===== config.mk =====
export PLATFORM = ihp-sg13g2
export DESIGN_NAME = tile_renderer
export DESIGN_NICKNAME = d
export VERILOG_FILES = /design/src/rtl/tile_renderer.sv
export SDC_FILE = /design/constraint.sdc
export NUM_CORES = 2
export LEC_CHECK = 0
export BUFFER_PORTS_ARGS = -buffer_cell sg13g2_buf_1
export CAP_MARGIN = 25
export CORE_AREA = 18 18 595 598
export DETAILED_ROUTE_END_ITERATION = 16
export DIE_AREA = 0 0 613 616
export PLACE_DENSITY_LB_ADDON = 0.12
export SETUP_SLACK_MARGIN = 0.1
export SLEW_MARGIN = 15
export SYNTH_ARGS = -nofsm -noshare
export SYNTH_HDL_FRONTEND = slang
export SYNTH_SLANG_ARGS = --single-unit

===== constraint.sdc =====
create_clock -name vga_clock -period 2.09 [get_ports vga_clock]
set_input_delay 0 -clock vga_clock [delete_from_list [all_inputs] [get_ports vga_clock]]
set_output_delay 0 -clock vga_clock [all_outputs]
set_load 0.02 [all_outputs]

===== src/rtl/tile_renderer.sv =====
`default_nettype none
// ============================================================================
//  Module   : tile_renderer
//  Purpose  : Two-stage pixel colour pipeline for a tile-map game screen.
//             Tracks the raster position of each accepted scan pixel, looks
//             up the background tile under it, overlays the Mario and Goomba
//             sprites and emits an RGB444 colour two cycles later.
//  Ports    : vga_clock              - sole clock, rising edge
//             reset                  - synchronous, active-high
//             pixel_en               - one scan pixel presented this cycle
//             line_start/frame_start - qualify pixel_en (column 0 / origin)
//             background             - 12 x 17 tile map, one byte per tile
//             mario_*/goomba_*       - signed sprite top-left, pixels
//             win, lose              - level status (sampled per frame)
//             rgb, rgb_valid         - pixel colour and its qualifier
//  Revision : 1.0  initial release
// ============================================================================
module tile_renderer #(
   parameter int BDR             = 0,
   parameter int SKY             = 1,
   parameter int BLK             = 2,
   parameter int GND             = 3,
   parameter int TKN             = 4,
   parameter int CK1             = 5,
   parameter int CK2             = 6,
   parameter int SCREEN_WIDTH    = 640,
   parameter int SCREEN_HEIGHT   = 480,
   parameter int BLOCK_WIDTH     = 40,
   parameter int CHARACTER_WIDTH = 42,
   parameter logic [11:0] C_BDR    = 12'h000,
   parameter logic [11:0] C_SKY    = 12'h6AF,
   parameter logic [11:0] C_BLK    = 12'hA52,
   parameter logic [11:0] C_GND    = 12'h850,
   parameter logic [11:0] C_TKN    = 12'hFD0,
   parameter logic [11:0] C_CK1    = 12'hFFF,
   parameter logic [11:0] C_CK2    = 12'hCCC,
   parameter logic [11:0] C_MARIO  = 12'hF00,
   parameter logic [11:0] C_GOOMBA = 12'h840,
   parameter logic [11:0] C_BAD    = 12'hF0F
) (
   input  logic                      vga_clock,
   input  logic                      reset,
   input  logic                      pixel_en,
   input  logic                      line_start,
   input  logic                      frame_start,
   input  logic [11:0][16:0][7:0]    background,
   input  logic signed [31:0]        mario_x,
   input  logic signed [31:0]        mario_y,
   input  logic signed [31:0]        goomba_x,
   input  logic signed [31:0]        goomba_y,
   input  logic                      win,
   input  logic                      lose,
   output logic [11:0]               rgb,
   output logic                      rgb_valid
);

   localparam int PXW  = $clog2(SCREEN_WIDTH + 1);
   localparam int PYW  = $clog2(SCREEN_HEIGHT + 1);
   localparam int SUBW = $clog2(BLOCK_WIDTH);
   localparam logic [PXW-1:0]    C_PX_MAX   = PXW'(SCREEN_WIDTH);
   localparam logic [PYW-1:0]    C_PY_MAX   = PYW'(SCREEN_HEIGHT);
   localparam logic [SUBW-1:0]   C_SUB_LAST = SUBW'(BLOCK_WIDTH - 1);
   localparam logic signed [31:0] C_CW      = 32'(CHARACTER_WIDTH);

   // Raster position of the most recently accepted pixel, plus the tile
   // column/row and the offset inside that tile (replaces division by 40).
   logic [PXW-1:0]  px_q, px_d;
   logic [PYW-1:0]  py_q, py_d;
   logic [SUBW-1:0] csub_q, csub_d, rsub_q, rsub_d;
   logic [4:0]      col_q, col_d, row_q, row_d;

   // Per-frame snapshot
   logic [5:0]         fc_q, fc_d;
   logic               spr_en_q, spr_en_d;
   logic               win_q, win_d, lose_q, lose_d;
   logic signed [31:0] mx_q, mx_d, my_q, my_d, gx_q, gx_d, gy_q, gy_d;

   // Stage 1 / stage 2 pipeline registers
   logic [7:0]  code_q;
   logic        mhit_q, ghit_q, inr_q, tkn_on_q, win1_q, lose1_q, v1_q;
   logic [11:0] rgb_q;
   logic        v2_q;

   logic               w_fs;
   logic               w_inr;
   logic               w_mhit, w_ghit;
   logic signed [31:0] w_px_s, w_py_s;
   logic [3:0]         w_ri;
   logic [4:0]         w_ci;
   logic [7:0]         w_code;
   logic [11:0]        w_rgb;

   assign w_fs = pixel_en & frame_start;

   // Scan counters; the _d values are the coordinates of the pixel being
   // accepted this cycle, so stage 1 works from them directly.
   always_comb begin
      px_d   = px_q;
      py_d   = py_q;
      csub_d = csub_q;
      rsub_d = rsub_q;
      col_d  = col_q;
      row_d  = row_q;
      if (pixel_en) begin
         if (frame_start) begin
            px_d   = '0;
            py_d   = '0;
            csub_d = '0;
            rsub_d = '0;
            col_d  = '0;
            row_d  = '0;
         end else if (line_start) begin
            px_d   = '0;
            csub_d = '0;
            col_d  = '0;
            if (py_q < C_PY_MAX) begin
               py_d = py_q + 1'b1;
               if (rsub_q == C_SUB_LAST) begin
                  rsub_d = '0;
                  row_d  = row_q + 5'd1;
               end else begin
                  rsub_d = rsub_q + 1'b1;
               end
            end
         end else if (px_q < C_PX_MAX) begin
            px_d = px_q + 1'b1;
            if (csub_q == C_SUB_LAST) begin
               csub_d = '0;
               col_d  = col_q + 5'd1;
            end else begin
               csub_d = csub_q + 1'b1;
            end
         end
      end
   end

   // A frame_start pixel already sees the values it snapshots.
   assign fc_d     = w_fs ? fc_q + 6'd1 : fc_q;
   assign spr_en_d = spr_en_q | w_fs;
   assign win_d    = w_fs ? win      : win_q;
   assign lose_d   = w_fs ? lose     : lose_q;
   assign mx_d     = w_fs ? mario_x  : mx_q;
   assign my_d     = w_fs ? mario_y  : my_q;
   assign gx_d     = w_fs ? goomba_x : gx_q;
   assign gy_d     = w_fs ? goomba_y : gy_q;

   assign w_px_s = $signed({{(32-PXW){1'b0}}, px_d});
   assign w_py_s = $signed({{(32-PYW){1'b0}}, py_d});
   assign w_inr  = (px_d < C_PX_MAX) && (py_d < C_PY_MAX);

   assign w_mhit = spr_en_d && (w_px_s >= mx_d) && (w_px_s < mx_d + C_CW)
                            && (w_py_s >= my_d) && (w_py_s < my_d + C_CW);
   assign w_ghit = spr_en_d && (w_px_s >= gx_d) && (w_px_s < gx_d + C_CW)
                            && (w_py_s >= gy_d) && (w_py_s < gy_d + C_CW);

   // Map is stored bottom-row-first and right-to-left; array column 0 is
   // never on screen. Out-of-range indices only occur off-screen, where the
   // range flag forces the border colour anyway.
   assign w_ri   = 4'd11 - row_d[3:0];
   assign w_ci   = 5'd16 - col_d;
   assign w_code = w_inr ? background[w_ri][w_ci] : 8'd0;

   // Stage 2 colour selection
   always_comb begin
      w_rgb = C_BDR;
      if (!inr_q) begin
         w_rgb = C_BDR;
      end else if (mhit_q) begin
         w_rgb = C_MARIO;
      end else if (ghit_q) begin
         w_rgb = C_GOOMBA;
      end else begin
         case (code_q)
            8'(BDR): w_rgb = lose1_q ? 12'hF00 : (win1_q ? 12'h0F0 : C_BDR);
            8'(SKY): w_rgb = C_SKY;
            8'(BLK): w_rgb = C_BLK;
            8'(GND): w_rgb = C_GND;
            8'(TKN): w_rgb = tkn_on_q ? C_TKN : C_SKY;
            8'(CK1): w_rgb = C_CK1;
            8'(CK2): w_rgb = C_CK2;
            default: w_rgb = C_BAD;
         endcase
      end
   end

   always_ff @(posedge vga_clock) begin
      if (reset) begin
         px_q     <= '0;
         py_q     <= '0;
         csub_q   <= '0;
         rsub_q   <= '0;
         col_q    <= '0;
         row_q    <= '0;
         fc_q     <= '0;
         spr_en_q <= 1'b0;
         win_q    <= 1'b0;
         lose_q   <= 1'b0;
         mx_q     <= '0;
         my_q     <= '0;
         gx_q     <= '0;
         gy_q     <= '0;
         code_q   <= '0;
         mhit_q   <= 1'b0;
         ghit_q   <= 1'b0;
         inr_q    <= 1'b0;
         tkn_on_q <= 1'b0;
         win1_q   <= 1'b0;
         lose1_q  <= 1'b0;
         v1_q     <= 1'b0;
         rgb_q    <= '0;
         v2_q     <= 1'b0;
      end else begin
         px_q     <= px_d;
         py_q     <= py_d;
         csub_q   <= csub_d;
         rsub_q   <= rsub_d;
         col_q    <= col_d;
         row_q    <= row_d;
         fc_q     <= fc_d;
         spr_en_q <= spr_en_d;
         win_q    <= win_d;
         lose_q   <= lose_d;
         mx_q     <= mx_d;
         my_q     <= my_d;
         gx_q     <= gx_d;
         gy_q     <= gy_d;
         code_q   <= w_code;
         mhit_q   <= w_mhit;
         ghit_q   <= w_ghit;
         inr_q    <= w_inr;
         tkn_on_q <= ~fc_d[4];
         win1_q   <= win_d;
         lose1_q  <= lose_d;
         v1_q     <= pixel_en;
         rgb_q    <= v1_q ? w_rgb : 12'h000;
         v2_q     <= v1_q;
      end
   end

   assign rgb       = rgb_q;
   assign rgb_valid = v2_q;

endmodule
`default_nettype wire


==> results_dict.tcl <==
set metrics [dict create \
    run_status "complete, but fails checks" \
    violations "setup timing" \
    grt_start_max_net_pins 9 \
    cp_num_buf_inv 20 \
    powerDensity_nw_per_um2 146 \
    cp-start-kind "flop" \
    synth_area_leaders "dfrbpq_1 (18%), mux2_1 (8.4%), nand2_1 (8.2%)" \
    critical_path_depth 31 \
    tap_cells 0 \
    dp.cells 7181 \
    dr.first_iter.drc_count 5936 \
    finalCriticalPeriod_ns 2.99 \
    viasPerCell 6.55 \
    relSlewSlack 0.755 \
    hold_violations 0 \
    dp_hpwl_um 455000 \
    use_metal3 0.267 \
    drive_gt1_frac 0.111 \
    syn_to_final_growth_pct 54.8 \
    slowest_stage "a221oi_1" \
    finalCritPeriodShare 1.43 \
    metal4_length_um 43200 \
    yosys_warnings 1 \
    crit_top_cell "buf_1" \
    start_util 0.161 \
    grt.metal4_usage 0.0298 \
    worstPathRequired_ns 2.25 \
    cts-buffers-inserted 31 \
    syn_area_um2 53700 \
    finalMaxSlewViolations 0 \
    rsz0062_at_grt "true" \
    dr_total_vias 49100 \
    grt_most_used_layer "Metal2" \
    fanout_violations 0 \
    grtUsageTotal 0.162 \
    antenna_found_initial 299 \
    fmax_mhz 334 \
    pin_count 1780 \
    clockRootBuffer "buf_16" \
    stdcell_area_um2 83100 \
    cts_max_path_buffers 3 \
    tritoncts "done" \
    routabilityCongestion 0.767 \
    final_core_util 0.249 \
    power_leakage_nw 15900 \
    detail_route.first_pass.iterations 7 \
    cts.sinks 201 \
    rr_endpoint "mhit_q$_SDFF_PP0_" \
    yosysSeqAreaShare 0.183 \
    synth_common_cells "nand2_1 (608), nor2_1 (416), o21ai_1 (405)" \
    crit_path_end_kind "flop" \
    rrSetupSlack_ns -0.90 \
    critPathTopFamily "buffers and inverters" \
    setup_violations 21 \
    max_cap_violations 0 \
    dieWidth_um 613 \
    ant_nets 0 \
    coreArea_um2 333000 \
    critical_path.max_stage_delay_ns 0.20 \
    nets 9173 \
    synth_top_area_frac 0.183 \
    ir_worst_vdd_uv 4880 \
    power.total_mw 12.1 \
    cp-endpoint "mhit_q$_SDFF_PP0_" \
    ys.flop_type "dfrbpq_1" \
    ys_seq_elements 201 \
    synthesis.instances 4351 \
    wl_metal3_um 226000 \
    place_area_um2 77100 \
    worstRegToRegCells 31 \
    r2r_start "px_q[7]$_SDFF_PP0_" \
    finalWorstSetupSlack_ns -0.900 \
    wirelength_um 496000 \
    use_metal2 0.357 \
    skew_ns 0.0196 \
    rows 153 \
    worst-setup-path-type "flop to flop" \
    yosysTopAreaCell "dfrbpq_1" \
    grt_pass1_wl_um 604000 \
    yosys.cell_types.count 38 \
    crit_fanout 4 \
    metal2_length_um 222000 \
    routedWlPerCell_um 66.2 \
    critPathLaunch "px_q[7]$_SDFF_PP0_" \
    port_buffers 1779 \
    yosysMostFrequentCell "nand2_1" \
    first_global_vias 47300 \
    clk_latency_ns 0.28 \
    clk_pin_slew_ns 0.03 \
    drc 0 \
    hold_class "input port to flop" \
    die_y_um 616 \
    dieArea_um2 378000 \
    n_fill_cell 24500 \
    htreeDepth 2 \
    worstMarginPinSlew_ns 0.613 \
    grt_overflow 0 \
    crit_arrival_ns 3.15 \
    fin_cells 7500 \
    avgSynthCellArea_um2 12.3 \
]
-- flip-flops by register name (all words and copies together), names as in the netlist, 6 cells and up --
name / flops
gx_q: 32
gy_q: 32
mx_q: 32
my_q: 32
rgb: 11
px_q: 10
py_q: 9
code_q: 8
csub_q: 6
rsub_q: 6
-- area by class of cell --
cell class              instances  area, um^2  share of cell area
multi-input cells            3409       36900               0.443
tie cells                     201        1460              0.0175
clock buffers                  33        1500              0.0180
diodes                         91         495             0.00596
repair buffers               3328       31700               0.381
flip-flops and latches        201        9850               0.119
inverters                     234        1280              0.0153
clock inverters                 3        23.6            0.000284
-- routing by layer --
| metal | up-vias | part of all wire |
|---|---|---|
| Metal1 | 21700 | - |
| Metal5 | - | 0.0094 |
| Metal4 | 406 | 0.087 |
| Metal3 | 3082 | 0.46 |
| Metal2 | 24000 | 0.45 |
-- through the flow --
stage | setup TNS (ns) | setup WS (ns) | hold WS (ns)
floorplan | -0.000339 | -0.000339 | 0.106
global placement | -9.32 | -1.26 | 0.200
detailed placement | -9.25 | -1.24 | 0.197
CTS | -8.76 | -0.972 | 0.00703
global route | -13.54 | -1.14 | 0.0266
finish | -9.19 | -0.900 | 0.0803
-- cells in the final DEF (no fill, tap or decap), drive strengths merged, types with 33 or more instances in the layout --
cell type    count
a22oi          107
nand2b          72
mux2           249
o21ai          405
a221oi         144
nand4          115
xnor2           33
a21oi          367
and2            88
tiehi          201
nand2          610
nor2           417
buf           3282
nor4            97
nand3          237
inv            237
nor3           126
mux4            93
a21o            54
dfrbpq         201
dlygate4sd3     79
antennanp       91
or2             38
-- power breakdown --
part	switching (mW)	internal, mW
registers	0.0643	5.37
logic	1.58	1.34
clock network	1.45	2.31
-- worst min-delay path by stage --
| stage | start | to | slack [ns] | depth (start not counted) |
|---|---|---|---|---|
| 2_1_floorplan | goomba_x[10] | gx_q[10]$_SDFF_PP0_ | 0.11 | 2 |
| 3_3_place_gp | goomba_x[28] | gx_q[28]$_SDFF_PP0_ | 0.20 | 3 |
| 3_5_place_dp | goomba_y[20] | gy_q[20]$_SDFF_PP0_ | 0.20 | 3 |
| 4_1_cts | goomba_y[17] | gy_q[17]$_SDFF_PP0_ | 0.007 | 3 |
| 5_1_grt | goomba_y[17] | gy_q[17]$_SDFF_PP0_ | 0.03 | 3 |
| 6_report | goomba_y[17] | gy_q[17]$_SDFF_PP0_ | 0.08 | 3 |
-- kinds of logic after synthesis --
family,count (synthesis),share of synthesized area
buf+inv,740,0.137
mux,342,0.150
flops,201,0.183
other cells,1,0.000135
simple gates,1931,0.309
xor+xnor,59,0.0160
compound gates,1077,0.204
-- timing repair --
action                                  4_1_cts  5_1_grt
endpoints found under the setup margin       11       26
pin swaps                                    66       92
cloned                                        0        0
setup buffers                                71       43
hold buffers                                 79        0
gates resized for setup                     122      131
hold endpoints to repair                     79        0
-- worst reg2reg max path, delay by kind of cell (launching register included) --
| kind | cells | stage delay [ns] |
|---|---|---|
| AND/OR/NAND/NOR | 4 | 0.47 |
| AO/OA/AOI/OAI | 7 | 0.86 |
| flip-flops | 1 | 0.17 |
| buffers and inverters | 20 | 1.36 |
Power figures use the tool's default switching activity.
